[src/rtl/mdu_pkg.sv]
// rtl/mdu_pkg.sv - shared encodings and default width for the multiply/divide unit
package mdu_pkg;

    localparam int MDU_WIDTH = 32;

    typedef enum logic [1:0] {
        OP_MULU = 2'b00,
        OP_MUL  = 2'b01,
        OP_DIVU = 2'b10,
        OP_DIV  = 2'b11
    } op_e;

    typedef enum logic [1:0] {
        S_IDLE = 2'd0,
        S_RUN  = 2'd1,
        S_FIN  = 2'd2
    } state_e;

endpackage

[src/rtl/mdu_sign_fix.sv]
// rtl/mdu_sign_fix.sv - conditional two's-complement negation
module mdu_sign_fix
    import mdu_pkg::*;
#(
    parameter int W = MDU_WIDTH
) (
    input  logic [W-1:0] value,
    input  logic         neg,
    output logic [W-1:0] result
);

    assign result = neg ? (~value + W'(1)) : value;

endmodule

[src/rtl/mul_div_unit.sv]
// rtl/mul_div_unit.sv - iterative shift-add multiply / restoring divide with Start/Busy/Done
module mul_div_unit
    import mdu_pkg::*;
#(
    parameter int WIDTH = MDU_WIDTH,
    parameter int CNT_W = 6
) (
    input  logic             Clk,
    input  logic             Reset,
    input  logic             Start,
    input  logic [1:0]       Op,
    input  logic [WIDTH-1:0] In_A,
    input  logic [WIDTH-1:0] In_B,
    output logic             Busy,
    output logic             Done,
    output logic [WIDTH-1:0] Out_Hi,
    output logic [WIDTH-1:0] Out_Lo,
    output logic             Div_Zero
);

    state_e state, state_nxt;
    logic [CNT_W-1:0]   cnt;
    logic               is_div, neg_res, neg_rem, b_zero;
    logic [WIDTH-1:0]   a_orig, opnd, hi, lo;
    logic               sa, sb, load, step;
    logic [WIDTH-1:0]   a_mag, b_mag, quo_fix, rem_fix;
    logic [WIDTH:0]     mul_sum, div_shift, div_diff;
    logic [2*WIDTH-1:0] prod_fix;

    // Op[0] marks the signed variants of both multiply and divide
    assign sa = Op[0] & In_A[WIDTH-1];
    assign sb = Op[0] & In_B[WIDTH-1];

    mdu_sign_fix #(.W(WIDTH))   u_a_mag (.value(In_A), .neg(sa), .result(a_mag));
    mdu_sign_fix #(.W(WIDTH))   u_b_mag (.value(In_B), .neg(sb), .result(b_mag));
    mdu_sign_fix #(.W(2*WIDTH)) u_prod  (.value({hi, lo}), .neg(neg_res), .result(prod_fix));
    mdu_sign_fix #(.W(WIDTH))   u_quo   (.value(lo), .neg(neg_res), .result(quo_fix));
    mdu_sign_fix #(.W(WIDTH))   u_rem   (.value(hi), .neg(neg_rem), .result(rem_fix));

    assign mul_sum   = {1'b0, hi} + {1'b0, opnd};
    assign div_shift = {hi, lo[WIDTH-1]};
    assign div_diff  = div_shift - {1'b0, opnd};

    always_ff @(posedge Clk or posedge Reset) begin
        if (Reset) state <= S_IDLE;
        else       state <= state_nxt;
    end

    always_comb begin
        state_nxt = state;
        Busy      = 1'b0;
        load      = 1'b0;
        step      = 1'b0;
        unique case (state)
            S_IDLE: if (Start) begin
                load      = 1'b1;
                state_nxt = S_RUN;
            end
            S_RUN: begin
                Busy = 1'b1;
                step = 1'b1;
                if (cnt == CNT_W'(1)) state_nxt = S_FIN;
            end
            S_FIN:   state_nxt = S_IDLE;
            default: state_nxt = S_IDLE;
        endcase
    end

    // Multiply keeps the multiplier in lo and adds the multiplicand into hi;
    // divide keeps the dividend/quotient in lo and the partial remainder in hi.
    always_ff @(posedge Clk or posedge Reset) begin
        if (Reset) begin
            cnt      <= '0;
            is_div   <= 1'b0;
            neg_res  <= 1'b0;
            neg_rem  <= 1'b0;
            b_zero   <= 1'b0;
            a_orig   <= '0;
            opnd     <= '0;
            hi       <= '0;
            lo       <= '0;
            Done     <= 1'b0;
            Out_Hi   <= '0;
            Out_Lo   <= '0;
            Div_Zero <= 1'b0;
        end else begin
            Done <= (state == S_FIN);
            if (load) begin
                cnt     <= CNT_W'(WIDTH);
                is_div  <= Op[1];
                neg_res <= sa ^ sb;
                neg_rem <= sa;
                b_zero  <= (In_B == '0);
                a_orig  <= In_A;
                opnd    <= Op[1] ? b_mag : a_mag;
                hi      <= '0;
                lo      <= Op[1] ? a_mag : b_mag;
            end
            if (step) begin
                cnt <= cnt - CNT_W'(1);
                if (is_div) begin
                    if (!div_diff[WIDTH]) begin
                        hi <= div_diff[WIDTH-1:0];
                        lo <= {lo[WIDTH-2:0], 1'b1};
                    end else begin
                        hi <= div_shift[WIDTH-1:0];
                        lo <= {lo[WIDTH-2:0], 1'b0};
                    end
                end else if (lo[0]) begin
                    {hi, lo} <= {mul_sum, lo[WIDTH-1:1]};
                end else begin
                    {hi, lo} <= {1'b0, hi, lo[WIDTH-1:1]};
                end
            end
            if (state == S_FIN) begin
                if (!is_div) begin
                    {Out_Hi, Out_Lo} <= prod_fix;
                    Div_Zero         <= 1'b0;
                end else if (b_zero) begin
                    Out_Hi   <= a_orig;
                    Out_Lo   <= '1;
                    Div_Zero <= 1'b1;
                end else begin
                    Out_Hi   <= rem_fix;
                    Out_Lo   <= quo_fix;
                    Div_Zero <= 1'b0;
                end
            end
        end
    end

endmodule

[config.mk]
export PLATFORM = asap7
export DESIGN_NAME = mul_div_unit
export DESIGN_NICKNAME = d
export VERILOG_FILES = /design/src/rtl/mdu_pkg.sv /design/src/rtl/mdu_sign_fix.sv /design/src/rtl/mul_div_unit.sv
export SDC_FILE = /design/constraint.sdc
export NUM_CORES = 1
export LEC_CHECK = 0
export BUFFER_PORTS_ARGS = -buffer_cell BUFx2_ASAP7_75t_R
export CAP_MARGIN = 20
export CELL_PAD_IN_SITES_DETAIL_PLACEMENT = 0
export CELL_PAD_IN_SITES_GLOBAL_PLACEMENT = 1
export CORE_MARGIN = 1.2
export CORE_UTILIZATION = 45
export CORNER = BC
export CTS_CLUSTER_SIZE = 30
export DETAILED_ROUTE_END_ITERATION = 12
export GPL_TIMING_DRIVEN = 0
export PLACE_DENSITY = 0.78
export SLEW_MARGIN = 20
export SYNTH_ARGS = -nofsm -noshare
export SYNTH_HDL_FRONTEND = slang
export SYNTH_SLANG_ARGS = --single-unit
export TNS_END_PERCENT = 10
[constraint.sdc]
# times in ps, capacitances in fF
create_clock -name Clk -period 1167 [get_ports Clk]
set_input_delay 233.4 -clock Clk [delete_from_list [all_inputs] [get_ports Clk]]
set_output_delay 233.4 -clock Clk [all_outputs]
set_load 1 [all_outputs]
[asap7_excerpts/config.mk]
# From asap7/config.mk (excerpt)
# The design's config.mk overrides what is set with ?=.
export DONT_USE_CELLS          = *x1p*_ASAP7* *xp*_ASAP7*
export DONT_USE_CELLS          += SDF* ICG*
export IO_PLACER_H             ?= M4
export IO_PLACER_V             ?= M5
export MIN_ROUTING_LAYER       ?= M2
export MIN_CLK_ROUTING_LAYER   ?= M4
export MAX_ROUTING_LAYER       ?= M7
[asap7_excerpts/tech.lef]
# From asap7/lef/asap7_tech_1x_201209.lef (excerpt)
LAYER M2
  TYPE ROUTING ;
  DIRECTION HORIZONTAL ;
  WIDTH 0.018 ;
  PITCH 0.045 0.036 ;
END M2
LAYER M3
  TYPE ROUTING ;
  DIRECTION VERTICAL ;
  PITCH 0.036 ;
  WIDTH 0.018 ;
END M3
LAYER M4
  TYPE ROUTING ;
  DIRECTION HORIZONTAL ;
  PITCH 0.048 ;
  WIDTH 0.024 ;
END M4
LAYER M5
  TYPE ROUTING ;
  DIRECTION VERTICAL ;
  PITCH 0.048 ;
  WIDTH 0.024 ;
END M5
LAYER M6
  TYPE ROUTING ;
  DIRECTION HORIZONTAL ;
  PITCH 0.064 ;
  WIDTH 0.032 ;
END M6
LAYER M7
  TYPE ROUTING ;
  DIRECTION VERTICAL ;
  PITCH 0.064 ;
  WIDTH 0.032 ;
  TYPE ROUTING ;
  DIRECTION VERTICAL ;
END M7
# From asap7/lef/asap7sc7p5t_28_R_1x_220121a.lef (excerpt)
SITE asap7sc7p5t
  CLASS CORE ;
  SIZE 0.054 BY 0.270 ;
END asap7sc7p5t
[asap7_excerpts/setRC.tcl]
# From asap7/setRC.tcl (excerpt)
# Resistance in kohm and capacitance in fF, per um of wire. Final timing uses extracted values instead.
set_layer_rc -layer M2 -resistance 4.62311E-02 -capacitance 1.84542E-01
set_layer_rc -layer M3 -resistance 3.63251E-02 -capacitance 1.53955E-01
set_layer_rc -layer M4 -resistance 2.03083E-02 -capacitance 1.89434E-01
set_layer_rc -layer M5 -resistance 1.93005E-02 -capacitance 1.71593E-01
set_layer_rc -layer M6 -resistance 1.18619E-02 -capacitance 1.76146E-01
set_layer_rc -layer M7 -resistance 1.25311E-02 -capacitance 1.47030E-01
set_wire_rc -signal -resistance 3.23151E-02 -capacitance 1.73323E-01
set_wire_rc -clock -resistance 5.13971E-02 -capacitance 1.44549E-01
[asap7_excerpts/cells.lib]
/* Excerpt of the cell library that the flow read, with its values unchanged. It holds, for a
   selection of cell families, the type with the most instances after synthesis of run 1. It also
   covers part of the worst setup path after layout of run 1. Some of that path's arcs have their
   delay table, in full. Units and nominal conditions, the same in each file, are given once. Other
   cells, attributes and tables are omitted. */
/* asap7/lib/NLDM/asap7sc7p5t_AO_RVT_FF_nldm_211120.lib.gz */
library (asap7sc7p5t_AO_RVT_FF_nldm_211120) {
  delay_model : table_lookup;
  capacitive_load_unit (1,ff);
  leakage_power_unit : "1pW";
  time_unit : "1ps";
  voltage_unit : "1V";
  input_threshold_pct_fall : 50;
  input_threshold_pct_rise : 50;
  nom_temperature : 0;
  nom_voltage : 0.77;
  output_threshold_pct_fall : 50;
  output_threshold_pct_rise : 50;
  slew_lower_threshold_pct_fall : 10;
  slew_lower_threshold_pct_rise : 10;
  slew_upper_threshold_pct_fall : 90;
  slew_upper_threshold_pct_rise : 90;
  operating_conditions (PVT_0P77V_0C) {
    process : 1;
    temperature : 0;
    voltage : 0.77;
  }
  cell (AO21x1_ASAP7_75t_R) {
    area : 0.08748;
    leakage_power () {
      value : 82.0151;
    }
    pin (Y) {
      direction : output;
      function : "(A1 * A2) + (B)";
      max_capacitance : 46.08;
    }
    pin (A1) {
      direction : input;
      capacitance : 0.620008;
    }
    pin (A2) {
      direction : input;
      capacitance : 0.634173;
    }
    pin (B) {
      direction : input;
      capacitance : 0.634463;
    }
  }
}
/* asap7/lib/NLDM/asap7sc7p5t_INVBUF_RVT_FF_nldm_220122.lib.gz */
library (asap7sc7p5t_INVBUF_RVT_FF_nldm_211120) {
  lu_table_template (delay_template_7x7_x1) {
    variable_1 : input_net_transition;
    variable_2 : total_output_net_capacitance;
  }
  cell (BUFx2_ASAP7_75t_R) {
    area : 0.0729;
    leakage_power () {
      value : 86.9786;
    }
    pin (Y) {
      direction : output;
      function : "A";
      max_capacitance : 92.16;
      timing () {
        related_pin : "A";
        timing_sense : positive_unate;
        timing_type : combinational;
        cell_fall (delay_template_7x7_x1) {
          index_1 ("5, 10, 20, 40, 80, 160, 320");
          index_2 ("1.44, 2.88, 5.76, 11.52, 23.04, 46.08, 92.16");
          values ( \
            "13.3951, 15.6055, 19.421, 26.363, 39.8217, 66.6058, 120.096", \
            "15.033, 17.2451, 21.0313, 27.9712, 41.4448, 68.2199, 121.71", \
            "18.1586, 20.3794, 24.1683, 31.066, 44.5322, 71.325, 124.821", \
            "22.9131, 25.2633, 29.1814, 36.1697, 49.6531, 76.4239, 129.922", \
            "29.5341, 32.0679, 36.0939, 43.2757, 56.7233, 83.4518, 136.725", \
            "38.7051, 41.5085, 45.8997, 53.2235, 66.7106, 93.3994, 146.873", \
            "51.8613, 55.0698, 59.9474, 67.7138, 81.4166, 108.192, 161.789" \
          );
        }
      }
    }
    pin (A) {
      direction : input;
      capacitance : 0.577042;
    }
  }
  cell (INVx1_ASAP7_75t_R) {
    area : 0.04374;
    leakage_power () {
      value : 32.6162;
    }
    pin (Y) {
      direction : output;
      function : "!A";
      max_capacitance : 46.08;
      timing () {
        related_pin : "A";
        timing_sense : negative_unate;
        timing_type : combinational;
        cell_fall (delay_template_7x7_x1) {
          index_1 ("5, 10, 20, 40, 80, 160, 320");
          index_2 ("0.72, 1.44, 2.88, 5.76, 11.52, 23.04, 46.08");
          values ( \
            "4.69356, 6.37879, 9.72935, 16.3992, 29.7051, 56.2699, 109.458", \
            "5.91043, 7.93671, 11.3697, 17.9746, 31.2557, 57.8164, 110.967", \
            "7.4414, 10.1602, 14.3589, 21.2492, 34.4354, 61.0358, 114.182", \
            "9.35102, 13.0167, 18.6943, 27.2499, 40.9069, 67.4718, 120.526", \
            "11.6061, 16.525, 24.021, 35.6269, 53.035, 80.1167, 133.667", \
            "14.0438, 20.6049, 30.6629, 45.8437, 69.4384, 104.651, 159.314", \
            "15.9662, 24.7547, 38.2493, 58.9832, 90.5531, 137.12, 207.424" \
          );
        }
      }
    }
    pin (A) {
      direction : input;
      capacitance : 0.683716;
    }
  }
}
/* asap7/lib/NLDM/asap7sc7p5t_SIMPLE_RVT_FF_nldm_211120.lib.gz */
library (asap7sc7p5t_SIMPLE_RVT_FF_nldm_250407) {
  cell (XNOR2x2_ASAP7_75t_R) {
    area : 0.16038;
    cell_leakage_power : 154.365;
    leakage_power () {
      value : 154.365;
    }
    pin (Y) {
      direction : output;
      function : "(A * B) + (!A * !B)";
      max_capacitance : 92.16;
    }
    pin (A) {
      direction : input;
      capacitance : 1.08224;
    }
    pin (B) {
      direction : input;
      capacitance : 1.01434;
    }
  }
}
/* asap7/lib/NLDM/asap7sc7p5t_SEQ_RVT_FF_nldm_220123.lib */
library (asap7sc7p5t_SEQ_RVT_FF_nldm_220123) {
  lu_table_template (delay_template_7x7) {
    variable_1 : input_net_transition;
    variable_2 : total_output_net_capacitance;
  }
  cell (DFFASRHQNx1_ASAP7_75t_R) {
    area : 0.37908;
    leakage_power () {
      value : 190.671;
    }
    pin (QN) {
      direction : output;
      function : "IQN";
      max_capacitance : 46.08;
      timing () {
        related_pin : "CLK";
        timing_sense : non_unate;
        timing_type : rising_edge;
        cell_rise (delay_template_7x7) {
          index_1 ("5, 10, 20, 40, 80, 160, 320");
          index_2 ("0.72, 1.44, 2.88, 5.76, 11.52, 23.04, 46.08");
          values ( \
            "36.9439, 40.4758, 46.3054, 55.9834, 72.4464, 103.23, 163.707", \
            "38.459, 42.001, 47.8334, 57.5094, 74.0094, 104.727, 165.441", \
            "41.1668, 44.7092, 50.5411, 60.2201, 76.7139, 107.432, 168.159", \
            "45.1073, 48.6359, 54.4694, 64.1477, 80.6348, 111.372, 172.001", \
            "50.24, 53.786, 59.6159, 69.2883, 85.7843, 116.456, 177.253", \
            "56.9003, 60.432, 66.263, 75.9417, 92.3965, 123.158, 183.723", \
            "64.9872, 68.507, 74.3301, 83.9773, 100.474, 131.281, 191.669" \
          );
        }
      }
    }
    pin (CLK) {
      direction : input;
      capacitance : 0.503152;
    }
    pin (D) {
      direction : input;
      capacitance : 0.623429;
    }
    pin (RESETN) {
      direction : input;
      capacitance : 0.802909;
    }
    pin (SETN) {
      direction : input;
      capacitance : 1.16446;
    }
    ff (IQN,IQNN) {
      clear : "!SETN";
      clocked_on : "CLK";
      next_state : "!D";
      preset : "!RESETN";
    }
  }
}
# After elaboration in Yosys (flattened, before gate mapping)
# Index checks and enable logic that the tools add are counted.
totals:
  word_cells: 70
  reg_bits: 206
  output_inout_bits: 67
  input_bits: 69
op_classes:
  n_reduce_logical: 4
  n_eq_ne: 5
  addsub: 8
  n_bitwise: 8
  muxes: 31
op_table:
  columns: ["cell", "count"]
  rows:
  - ["$mux W32", 19]
  - ["$add A32 B1 Y32 const B", 4]
  - ["$not A32 Y32", 4]
  - ["$add A64 B1 Y64 const B", 1]
  - ["$mux W64", 1]
  - ["$not A64 Y64", 1]
  - ["$add A32 B32 Y33", 1]
  - ["$sub A33 B32 Y33", 1]
  - ["$logic_not A32 Y1", 1]
  - ["$mux W6", 2]
  - ["$eq A6 B1 Y1 const B", 1]
  - ["$mux W1", 6]
  - ["$sub A6 B1 Y6 const B", 1]
  - ["$mux W2", 2]
  - ["$ne A2 B2 Y1 const B", 2]
  - ["$pmux W2 S2", 1]
  - ["$and A1 B1 Y1", 2]
  - ["$eq A2 B1 Y1 const B", 1]
  - ["$eq A2 B2 Y1 const B", 1]
  - ["$logic_not A2 Y1", 1]
  - ["$reduce_and A2 Y1", 1]
  - ["$reduce_bool A2 Y1", 1]
  - ["$xor A1 B1 Y1", 1]

# Longest topological paths before layout
# Gate-level depths: netlist of run 1.
logic_depth:
  word_depth: 6
  depth_mapped: 14
  mapped_depth_nobuf: 12

# Cells and area by module
# From an unflattened synthesis of run 1, not the netlist that was laid out.
unflattened:
  cells_unflattened: 2623
  area_unflattened_um2: 333.051
by_module_without_submodules:
  columns: ["module", "instances", "cells_each", "area_each_um2", "seq_area_each_um2"]
  rows:
  - ["mul_div_unit", 1, 1949, 251.636, 78.090]
  - ["mdu_sign_fix at u_a_mag ...", 4, 108, 13.312, 0.000]
  - ["mdu_sign_fix at u_prod", 1, 242, 28.169, 0.000]

# Worst setup path before layout of run 1
# No wires, ideal clock.
synth_path:
  path_kind: "input port to flip-flop"
  from: "input In_A[4]"
  to: "register lo[27]"
  required_ps: 1152.2
  path_buffers: 0
  cell_stages: 10
  setup_slack_ps: 634.5
  t_arrival_ps: 517.7
  setup_time_ps: 14.8
  path_cell_list: "OR5x1 OR5x1 OR5x1 OR4x2 OR3x2 OR2x2 OR3x1 NAND2x1 XNOR2x2 AO221x2"
synth_between:
  elab_chain_len: 6
synth_lines:
  columns: ["element", "line", "rtl"]
  rows:
  - ["start, declared", "mul_div_unit.sv:12", "input logic [WIDTH-1:0] In_A,"]
  - ["$not A32 Y32", "mdu_sign_fix.sv:12", "assign result = neg ? (~value + W'(1)) : value;"]
  - ["$add A32 B1 Y32", "mdu_sign_fix.sv:12", null]
  - ["$mux W32", "mdu_sign_fix.sv:12", null]
  - ["$mux W32", "mul_div_unit.sv:97", "lo <= Op[1] ? a_mag : b_mag;"]
  - ["$mux W32", "mul_div_unit.sv:88", "if (load) begin"]
  - ["$mux W32", "mul_div_unit.sv:99", "if (step) begin"]
  - ["end signal, assigned", "mul_div_unit.sv:97", null]
  - ["end signal, assigned", "mul_div_unit.sv:104", "lo <= {lo[WIDTH-2:0], 1'b1};"]
  - ["end signal, assigned", "mul_div_unit.sv:107", "lo <= {lo[WIDTH-2:0], 1'b0};"]
  - ["end, declared", "mul_div_unit.sv:24", "logic [WIDTH-1:0] a_orig, opnd, hi, lo;"]
# No other way between the ends. The select of a mux whose other input is x is not followed.
# A chain may end at the register's enable or synchronous reset.

# Final worst setup path of run 1
layout_path:
  from: "register state[0]"
  to: "output Busy"
layout_between:
  elab_chain_len: 2
layout_lines:
  columns: ["element", "line", "rtl"]
  rows:
  - ["start, declared", "mul_div_unit.sv:21", "state_e state, state_nxt;"]
  - ["start signal, assigned", "mul_div_unit.sv:46", "else state <= state_nxt;"]
  - ["$eq A2 B1 Y1", "mul_div_unit.sv:54", "unique case (state)"]
  - ["$mux W1", "mul_div_unit.sv:54", null]
  - ["end, declared", "mul_div_unit.sv:14", "output logic Busy,"]
# No other way between the ends.

# The excerpt's cells in the synthesized netlist of run 1
synth_cells_by_type:
  columns: ["lib_cell", "count", "total_area_um2"]
  rows:
  - ["XNOR2x2", 233, 37.369]
  - ["AO21x1", 219, 19.158]
  - ["DFFASRHQNx1", 206, 78.090]
  - ["BUFx2", 188, 13.705]
  - ["INVx1", 174, 7.611]
  - ["types not in the excerpt (38)", 1278, 140.260]
  - ["total", 2298, 296.193]

# Cell delays on the worst setup path of the routed design of run 1
# With extracted wires. A load is pins plus wire; the timer also models wire resistance, so a delay can differ from the table's value at that load.
layout_launch:
  path_kind: "flip-flop to output port"
  launch_clk_at_ps: 63.5
layout_path_arcs:
  columns: ["lib_cell", "pins", "edges", "input_wire_delay_ps", "input_transition_ps", "fanout", "output_load_fF", "arc_delay_ps"]
  rows:
  - ["DFFASRHQNx1", "CLK to QN", "rise to rise", 0.0, 12.8, 1, 0.65, 38.9]
  - ["BUFx2", "A to Y", "rise to rise", 0.0, 12.6, 9, 9.28, 25.2]
  - ["INVx1", "A to Y", "rise to fall", 1.2, 32.7, 7, 7.30, 28.3]
  - ["NAND2x1", "B to Y", "fall to rise", 0.7, 42.8, 2, 1.38, 17.1]
  - ["INVx1", "A to Y", "rise to fall", 0.1, 19.3, 8, 9.79, 28.9]
  - ["BUFx2", "A to Y", "fall to fall", 0.8, 54.3, 10, 9.51, 35.5]
  - ["BUFx2", "A to Y", "fall to fall", 2.2, 30.2, 10, 15.09, 36.1]
  - ["BUFx2", "A to Y", "fall to fall", 4.6, 45.9, 1, 1.18, 23.4]
layout_path_end:
  t_arrival_ps: 306.7
  required_ps: 933.6
  setup_slack_ps: 626.9

==> impl_metrics.tcl, run 1 <==
set metrics [dict create \
    status "finished, final reports clean" \
    cpPeakStageDelay_ps 39 \
    dp_hpwl_um 7880 \
    skew_ps 6.28 \
    cp_slowest_cell "DFFASRHQNx1" \
    fin_nets 2728 \
    ir_drop_v 0.00312 \
    stdcell_area_sq_um 329 \
    root_buffer "BUFx8" \
    cpMostUsedCell "BUFx2" \
    yosysWarnings 1 \
    synth_cell_type_count 43 \
    firstDrtPassIters 4 \
    ant_nets 0 \
    core_sq_um 650 \
    clock_sinks 206 \
    cp_top_family "buffers and inverters" \
    numCtsBuffers 14 \
    cts_max_level 1 \
    arrival_ps 307 \
    worst_pin_slew_ps 102 \
    diodes 0 \
    synth_top_area_share_pct 26.4 \
    place.port_buffers 133 \
    clock_path_buffers 3 \
    maxSlewHeadroom_pct 68.2 \
    route.m3.wl_um 4550 \
    crit_chain "BUFx2, INVx1, NAND2x1, INVx1, BUFx2, BUFx2, BUFx2" \
    pin_count 136 \
    clk_latency_ps 67 \
    gp_congestion 0.672 \
    synth_area_leader_cell "DFFASRHQNx1" \
    fin_crit_sh_pct 46.3 \
    avgSynthCellArea_sq_um 0.129 \
    hold_path.class "flop to flop" \
    die_x_um 28.1 \
    path_buf_inv 6 \
    die_area_sq_um 787 \
    min_period_ps 540 \
    grt_overflow 0 \
    dieHeight_um 28.1 \
    vias 25400 \
    cts_setup_buffers 0 \
    cp-start-kind "flop" \
    cts_hold_buf 0 \
    drc 0 \
    drt_iter0_markers 658 \
    initial_core_util_pct 45.6 \
    wirelength_um 9940 \
    end_kind "output port" \
    whs_ps 38.4 \
    yosysSeqAreaShare_pct 26.4 \
    num_rows 94 \
    layout-drive-gt1-share_pct 45.0 \
    synth_area_leaders "DFFASRHQNx1 26%, XNOR2x2 13%, AO21x1 6.5%" \
    grt_max_degree 46 \
    fmax_mhz 1850 \
    clk_pin_slew_ps 13 \
    wl_m4_um 1520 \
    criticalPathCategory "flop to output port" \
    grt_pass1_vias 21200 \
    grt_setup_unrepaired "false" \
    tritoncts "done" \
    timing_hold_violations_final 0 \
    cp.required_ps 934 \
    slew_violations 0 \
    post_dp_cell_area_sq_um 323 \
    top_layer_used "M6" \
    viasPerCell 8.75 \
    maxCapViolCount 0 \
    wl_per_cell_um 3.43 \
    track_usage_pct 14.5 \
    power_density_mw_per_mm2 10200 \
    setup_tns_ps 0 \
    post_cts_resized 0 \
    grt_pass1_wl_um 14000 \
    synthCells 2298 \
    critical_path.max_fanout 10 \
    p_leak_nw 202 \
    syn_area_sq_um 296 \
    ys_ff_latch 206 \
    m2_length_um 3590 \
    setup_violations 0 \
    syn2layout_area_growth_pct 11.0 \
]
## layout make-up
type	instances	area (sq um)
clock inverters	4	0.365
multi-input cells	1725	196
fillers	3570	321
clock buffers	19	5.13
well taps	236	6.88
tie cells	206	9.01
repair buffers	138	11.3
plain buffers	192	14.1
flip-flops and latches	206	78.1
inverters	174	7.64
## sequential cells by signal, indices dropped and copies added, names as in the netlist, 2 cells and up
signal and cells:
Out_Hi 32, Out_Lo 32, a_orig 32, hi 32, lo 32, opnd 32, cnt 6, state 2
## final timing paths
path,depth (start not counted),from,slack [ps],endpoint
min,1,Out_Hi[27]$_DFFE_PP0P_,38,Out_Hi[27]$_DFFE_PP0P_
min in group asynchronous,2,Reset,172,Out_Lo[29]$_DFFE_PP0P_
max reg2reg,11,lo[0]$_DFFE_PP0P_,789,Out_Hi[12]$_DFFE_PP0P_
min reg2reg,1,Out_Hi[27]$_DFFE_PP0P_,38,Out_Hi[27]$_DFFE_PP0P_
max,7,state[0]$_DFFE_PP0P_,627,Busy
max in group asynchronous,5,Reset,835,hi[6]$_DFFE_PP0P_
## cells in the mapped netlist, drive strengths merged
cell and number:
AO31 6, OR3 87, TIEHI 1, OR5 8, OA21 137, FA 2, OA222 5, OA33 1
AO211 1, OR4 25, AO221 48, AO222 17, INV 174, BUF 192, NAND3 3, AOI221 3
OAI21 49, NOR2 65, AOI21 25, XNOR2 233, AND5 19, XOR2 63, AOI22 35, AO32 22
OR2 89, OA221 4, OAI22 17, AOI211 18, AND2 145, DFFASRHQN 206, OA22 15, AND3 71
NAND2 121, AND4 34, AO22 11, AO33 1, AO21 219, OA211 89, MAJ 37
## placed cells by master (no fill, tap or decap), types with 35 or more instances in the layout
cell         count
AND2x2         145
DFFASRHQNx1    206
OA211x2         89
AOI22x1         35
NAND2x1        121
OR3x1           86
INVx1          173
OAI21x1         49
XOR2x2          63
AO221x1         47
MAJx2           37
BUFx2          321
OR2x2           89
AND3x1          71
TIEHIx1        206
OA21x2         137
AO21x1         219
NOR2x1          65
XNOR2x2        233
## power breakdown
group          switching, mW  leakage, nW  internal [mW]
sequential             0.112         23.2          0.443
combinational           1.23          173           1.35
clock                  0.107         5.33          0.125
## cells by family after synthesis
group	synth area share, %
fa+ha+maj	1.78
other cells	0.0148
flops	26.4
xor+xnor	16.0
buf+inv	7.31
simple gates	20.3
compound gates	28.2
## per-stage QoR
| stage | total power, mW | std cells | util, % | setup WS (ps) |
|---|---|---|---|---|
| after floorplan | 2.73 | 2503 | - | 544 |
| after global placement | 3.09 | 2872 | 49.5 | 388 |
| after global routing | 3.45 | 2900 | 50.6 | 618 |
| final | 3.37 | 2900 | 50.6 | 627 |
| after CTS | 3.33 | 2900 | 50.6 | 628 |
| after detailed placement | 3.10 | 2877 | 49.8 | 585 |
## routing by layer
layer / vias to the layer above / global-route usage [%]
M7: - / 0
M6: 0 / 0.101
M5: 8 / 2.52
M4: 242 / 5.03
M3: 2293 / 28.0
M2: 14300 / 35.4
M1: 8578 / -
No activity file was read; power rests on OpenSTA's default activity.
==> run 2, diff against run 1 <==
--- a/config.mk
+++ b/config.mk
@@ -5,6 +5,7 @@
 export SDC_FILE = /design/constraint.sdc
 export NUM_CORES = 1
 export LEC_CHECK = 0
+export ABC_AREA = 1
 export BUFFER_PORTS_ARGS = -buffer_cell BUFx2_ASAP7_75t_R
 export CAP_MARGIN = 20
 export CELL_PAD_IN_SITES_DETAIL_PLACEMENT = 0
@@ -15,7 +16,7 @@
 export CTS_CLUSTER_SIZE = 30
 export DETAILED_ROUTE_END_ITERATION = 12
 export GPL_TIMING_DRIVEN = 0
-export PLACE_DENSITY = 0.78
+export PLACE_DENSITY = 0.82
 export SLEW_MARGIN = 20
 export SYNTH_ARGS = -nofsm -noshare
 export SYNTH_HDL_FRONTEND = slang
==> constraint.sdc (replaced) <==
# times in ps, capacitances in fF
create_clock -name Clk -period 495 [get_ports Clk]
set_input_delay 99 -clock Clk [delete_from_list [all_inputs] [get_ports Clk]]
set_output_delay 99 -clock Clk [all_outputs]
set_load 1 [all_outputs]
==> run 2 against run 1 <==
Compared with the run above: critical path depth up 9; critical path type is now flop to flop; non-clock buffer count down 34; hold slack better by 1.6 ps; count of clock-buffer cells in the layout up 1; die area up 11%; clock skew up 1.2 ps; critical endpoint is now hi[31]$_DFFE_PP0P_; wire length up 6.6%; sequential share of layout area down 2.2 points.
==> impl_metrics.tcl, run 2 <==
set metrics [dict create \
    status "finished, final reports clean" \
    power_density_mw_per_mm2 23900 \
    syn2layout_area_growth_pct 9.94 \
    clock_path_buffers 3 \
    ys_ff_latch 206 \
    pin_count 136 \
    firstDrtPassIters 4 \
    cts_max_level 1 \
    grt_pass1_wl_um 15000 \
    arrival_ps 416 \
    post_dp_cell_area_sq_um 358 \
    grt_setup_unrepaired "false" \
    post_cts_resized 0 \
    cp-start-kind "flop" \
    grt_overflow 0 \
    stdcell_area_sq_um 363 \
    numCtsBuffers 14 \
    maxCapViolCount 0 \
    end_kind "flop" \
    wirelength_um 10600 \
    dieHeight_um 29.5 \
    track_usage_pct 14.2 \
    yosys.cell_count.top_type "INVx1" \
    yosysSeqAreaShare_pct 23.6 \
    ys_async_sr_fraction_pct 100 \
    cts_hold_buf 0 \
    ant_nets 0 \
    clock_sinks 206 \
    critical_path.max_fanout 10 \
    num_rows 99 \
    worst_pin_slew_ps 102 \
    slew_violations 0 \
    synthCells 2792 \
    gp_congestion 0.711 \
    drt_iter0_markers 521 \
    fin_cells 3408 \
    timing_hold_violations_final 0 \
    placed_cells 3384 \
    synth_area_leader_cell "DFFASRHQNx1" \
    grt_max_degree 48 \
    clk_latency_ps 67 \
    initial_core_util_pct 45.8 \
    synth_area_leaders "DFFASRHQNx1 24%, AOI21x1 9.3%, XOR2x2 8.4%" \
    skew_ps 7.45 \
    diodes 0 \
    syn_area_sq_um 330 \
    viasPerCell 7.98 \
    fill_cells 3974 \
    ir_drop_v 0.00858 \
    place.port_buffers 135 \
    tritoncts "done" \
    p_leak_nw 199 \
    cts_setup_buffers 0 \
    synth_common_cells "369 x INVx1, 308 x NOR2x1, 304 x NAND2x1, 263 x AOI21x1, 216 x AO21x1" \
    final_common_cell "INVx1" \
    clk_pin_slew_ps 15 \
    p_total_mw 8.69 \
    cp.required_ps 545 \
    setup_tns_ps 0 \
    fin_crit_sh_pct 74.0 \
    wl_per_cell_um 3.11 \
    die_x_um 29.5 \
    dp_hpwl_um 8850 \
    root_buffer "BUFx8" \
    setup_violations 0 \
    synth-main-ff-cell "DFFASRHQNx1" \
    criticalPathCategory "flop to flop" \
    final_cell_mix "368 x INVx1, 308 x NOR2x1, 304 x NAND2x1" \
    grt_pass1_vias 23700 \
    yosysWarnings 1 \
    min_period_ps 366 \
    hold_path.class "flop to flop" \
    synth_cell_type_count 43 \
    drc 0 \
    synth_top_area_share_pct 23.6 \
    fmax_mhz 2730 \
    maxSlewHeadroom_pct 68.0 \
    core_sq_um 722 \
    die_area_sq_um 870 \
    vias 27200 \
    layout-drive-gt1-share_pct 26.3 \
    avgSynthCellArea_sq_um 0.118 \
    fin_nets 3223 \
]
## run 2: cell type report
cell class / instances / area [sq um] / area share [%]
flip-flops and latches: 206 / 78.1 / 21.5
plain buffers: 157 / 13.0 / 3.58
inverters: 380 / 16.9 / 4.64
well taps: 248 / 7.23 / 1.99
clock buffers: 20 / 5.10 / 1.41
multi-input cells: 2048 / 222 / 61.2
repair buffers: 139 / 11.1 / 3.06
clock inverters: 4 / 0.365 / 0.100
tie cells: 206 / 9.01 / 2.48
## run 2: cell families after synthesis
family	synth area share (%)
buffers and inverters	9.03
xor gates and xnor gates	10.6
adders and majority gates	0.759
AOI/OAI and AO/OA	30.8
DFF	23.6
other	0.0132
and+or+nand+nor	25.1
## run 2: path summary, 6_finish.rpt
path	startpoint	endpoint	slack, ps	cells after the start
min in group asynchronous	Reset	Out_Lo[6]$_DFFE_PP0P_	48	2
worst max-delay path	lo[31]$_DFFE_PP0P_	hi[31]$_DFFE_PP0P_	129	16
max in group asynchronous	Reset	Out_Hi[30]$_DFFE_PP0P_	316	4
worst min register to register	Out_Lo[22]$_DFFE_PP0P_	Out_Lo[22]$_DFFE_PP0P_	40	1
worst max register to register	lo[31]$_DFFE_PP0P_	hi[31]$_DFFE_PP0P_	129	16
worst min-delay path	Out_Lo[22]$_DFFE_PP0P_	Out_Lo[22]$_DFFE_PP0P_	40	1
## run 2: routing by layer
layer | wire length [um] | GRT usage (%) | vias to the layer above
M1 | - | - | 9622
M2 | 3630 | 31.8 | 15200
M3 | 5110 | 29.3 | 2117
M4 | 1390 | 4.59 | 271
M5 | 433 | 3.40 | 2
M6 | 0 | 0 | 2
M7 | 15 | 0.180 | -
## run 2: report_power, final
group | switching [mW] | leakage [nW] | internal, mW
registers | 0.282 | 23.2 | 1.00
clock network | 0.247 | 5.27 | 0.290
logic | 4.00 | 170 | 2.87
## run 2: metrics by stage
stage	util [%]	hold WS, ps	setup slack, ps
final	50.3	40.0	129
after global routing	50.3	41.0	121
after CTS	50.3	39.9	136
after detailed placement	49.6	39.3	142
after global placement	49.4	39.5	-143
after floorplan	-	38.3	6.06
## run 2: worst max-delay path: stages, from the launching register on
cell and delay (ps):
DFFASRHQNx1 40, BUFx2 29, INVx1 25, NOR2x1 20, FAx1 32, INVx1 19, NOR2x1 17, OAI21x1 16
OAI21x1 18, NAND2x1 15, AOI21x1 12, OAI21x1 21, NAND2x2 13, BUFx4f 25, NAND2x1 19, AOI21x1 12
OAI21x1 10
==> run 3, diff against run 2 <==
--- a/config.mk
+++ b/config.mk
@@ -16,7 +16,7 @@
 export CTS_CLUSTER_SIZE = 30
 export DETAILED_ROUTE_END_ITERATION = 12
 export GPL_TIMING_DRIVEN = 0
-export PLACE_DENSITY = 0.82
+export PLACE_DENSITY = 0.79
 export SLEW_MARGIN = 20
 export SYNTH_ARGS = -nofsm -noshare
 export SYNTH_HDL_FRONTEND = slang
==> constraint.sdc (replaced) <==
# times in ps, capacitances in fF
create_clock -name Clk -period 380 [get_ports Clk]
set_input_delay 76 -clock Clk [delete_from_list [all_inputs] [get_ports Clk]]
set_output_delay 76 -clock Clk [all_outputs]
set_load 1 [all_outputs]
==> run 3 against run 2 <==
Compared with the run above: final cell count unchanged; register-to-register slack got worse by 110 ps; power is 31% higher; die area unchanged; critical path depth is the same; maximum frequency up 2.1%; clock power increased by 35%; sequential power increased by 31%; sequential share of layout area barely moved; final area about the same; combinational power rose by 30%; critical path type unchanged; critical endpoint is now hi[23]$_DFFE_PP0P_; largest power group unchanged.
==> impl_metrics.tcl, run 3 (synthesis results as in run 2) <==
set metrics [dict create \
    viasPerCell 8.10 \
    setup_tns_ps 0 \
    setup_violations 0 \
    end_kind "flop" \
    skew_ps 8.24 \
    root_buffer "BUFx8" \
    hold_path.class "primary input to asynchronous set/reset pin" \
    min_period_ps 359 \
    register_area_sq_um 78.1 \
    wirelength_um 10700 \
    fin_nets 3223 \
    ant_nets 0 \
    critical_path.max_fanout 10 \
    power_density_mw_per_mm2 31300 \
    grt_pass1_wl_um 15100 \
    cp-start-kind "flop" \
    grt_pass1_vias 23600 \
    cts_hold_buf 0 \
    firstDrtPassIters 4 \
    status "finished, final reports clean" \
    cts_max_level 1 \
    arrival_ps 407 \
    p_leak_nw 199 \
    criticalPathCategory "flop to flop" \
    cts_setup_buffers 0 \
    num_rows 99 \
    diodes 0 \
    dp_hpwl_um 8930 \
    cp.required_ps 428 \
    p_total_mw 11.4 \
    multi_input_area_sq_um 222 \
    clk_latency_ps 69 \
    fmax_mhz 2790 \
    slew_violations 0 \
    syn2layout_area_growth_pct 10.0 \
    tritoncts "done" \
    drt_iter0_markers 629 \
    clock_sinks 206 \
    post_cts_resized 0 \
    wl_per_cell_um 3.15 \
    vias 27600 \
    grt_overflow 0 \
    die_area_sq_um 870 \
    track_usage_pct 14.4 \
    timing_hold_violations_final 0 \
    gp_congestion 0.690 \
    maxSlewHeadroom_pct 29.9 \
    clock_path_buffers 3 \
    final_common_cell "INVx1" \
    maxCapViolCount 0 \
    clk_pin_slew_ps 13 \
    worst_pin_slew_ps 224 \
    drc 0 \
    pin_count 136 \
    numCtsBuffers 15 \
    die_x_um 29.5 \
    grt_setup_unrepaired "false" \
    ir_drop_v 0.0134 \
    initial_core_util_pct 45.8 \
    core_sq_um 722 \
    layout-drive-gt1-share_pct 26.3 \
    fin_crit_sh_pct 94.4 \
    dieHeight_um 29.5 \
    fill_cells 3934 \
    place.port_buffers 135 \
    r2r_cells 16 \
    grt_max_degree 73 \
    final_cell_mix "368 x INVx1, 308 x NOR2x1, 304 x NAND2x1" \
]
run 3: worst paths after layout:
path,start,to,slack (ps)
setup / recovery,lo[31]$_DFFE_PP0P_,hi[23]$_DFFE_PP0P_,21
hold / removal,Reset,Out_Hi[23]$_DFFE_PP0P_,14
setup reg to reg,lo[31]$_DFFE_PP0P_,hi[23]$_DFFE_PP0P_,21
hold reg to reg,Out_Hi[0]$_DFFE_PP0P_,Out_Hi[0]$_DFFE_PP0P_,40
max in group asynchronous,Reset,Out_Lo[5]$_DFFE_PP0P_,223
min in group Clk,In_A[22],a_orig[22]$_DFFE_PP0P_,22
run 3: final cells by class:
cell class | count | share of cell area (%)
multi-input cells | 2048 | 61.2
clock buffers | 20 | 1.42
repair buffers | 138 | 2.97
inverters | 380 | 4.65
plain buffers | 157 | 3.57
tie cells | 206 | 2.48
flip-flops and latches | 206 | 21.5
clock inverters | 5 | 0.257
well taps | 248 | 1.99
run 3: metal layers:
| metal | part of all wire, % | vias to the layer above | GRT usage (%) | wire length, um |
|---|---|---|---|---|
| M7 | 0 | - | 0 | 0 |
| M1 | - | 9622 | - | - |
| M2 | 35 | 15500 | 33.4 | 3800 |
| M6 | 0 | 0 | 0 | 0 |
| M4 | 14 | 199 | 4.62 | 1450 |
| M3 | 48 | 2274 | 29.3 | 5150 |
| M5 | 3.1 | 4 | 2.75 | 336 |
run 3: where the power goes:
part	internal [mW]	total (mW)	leakage, nW	switching (mW)
logic	3.73	8.94	170	5.21
clock network	0.389	0.725	5.53	0.336
registers	1.31	1.69	23.2	0.386
total	5.43	11.4	199	5.93
run 3: critical path, cell delays in order, from the launching register on:
cell	delay (ps)
DFFASRHQNx1	39
BUFx2	28
INVx1	20
NOR2x1	18
FAx1	31
INVx1	19
NOR2x1	17
OAI21x1	17
OAI21x1	19
NAND2x1	14
AOI21x1	13
OAI21x1	22
NAND2x2	14
BUFx4f	25
NAND2x1	17
AOI21x1	11
OAI21x1	10
run 3: per-stage QoR:
stage          hold slack, ps  cells  setup slack, ps  utilization, %  area (sq um)
5_1_grt                  12.6   3408             10.7            50.4           364
4_1_cts                  12.4   3408             29.4            50.4           364
2_1_floorplan            38.3   2997             86.7               -           339
3_3_place_gp             39.4   3380             1.26            49.4           356
6_report                 13.8   3408             21.5            50.4           364
3_5_place_dp             39.4   3383             29.1            49.5           357
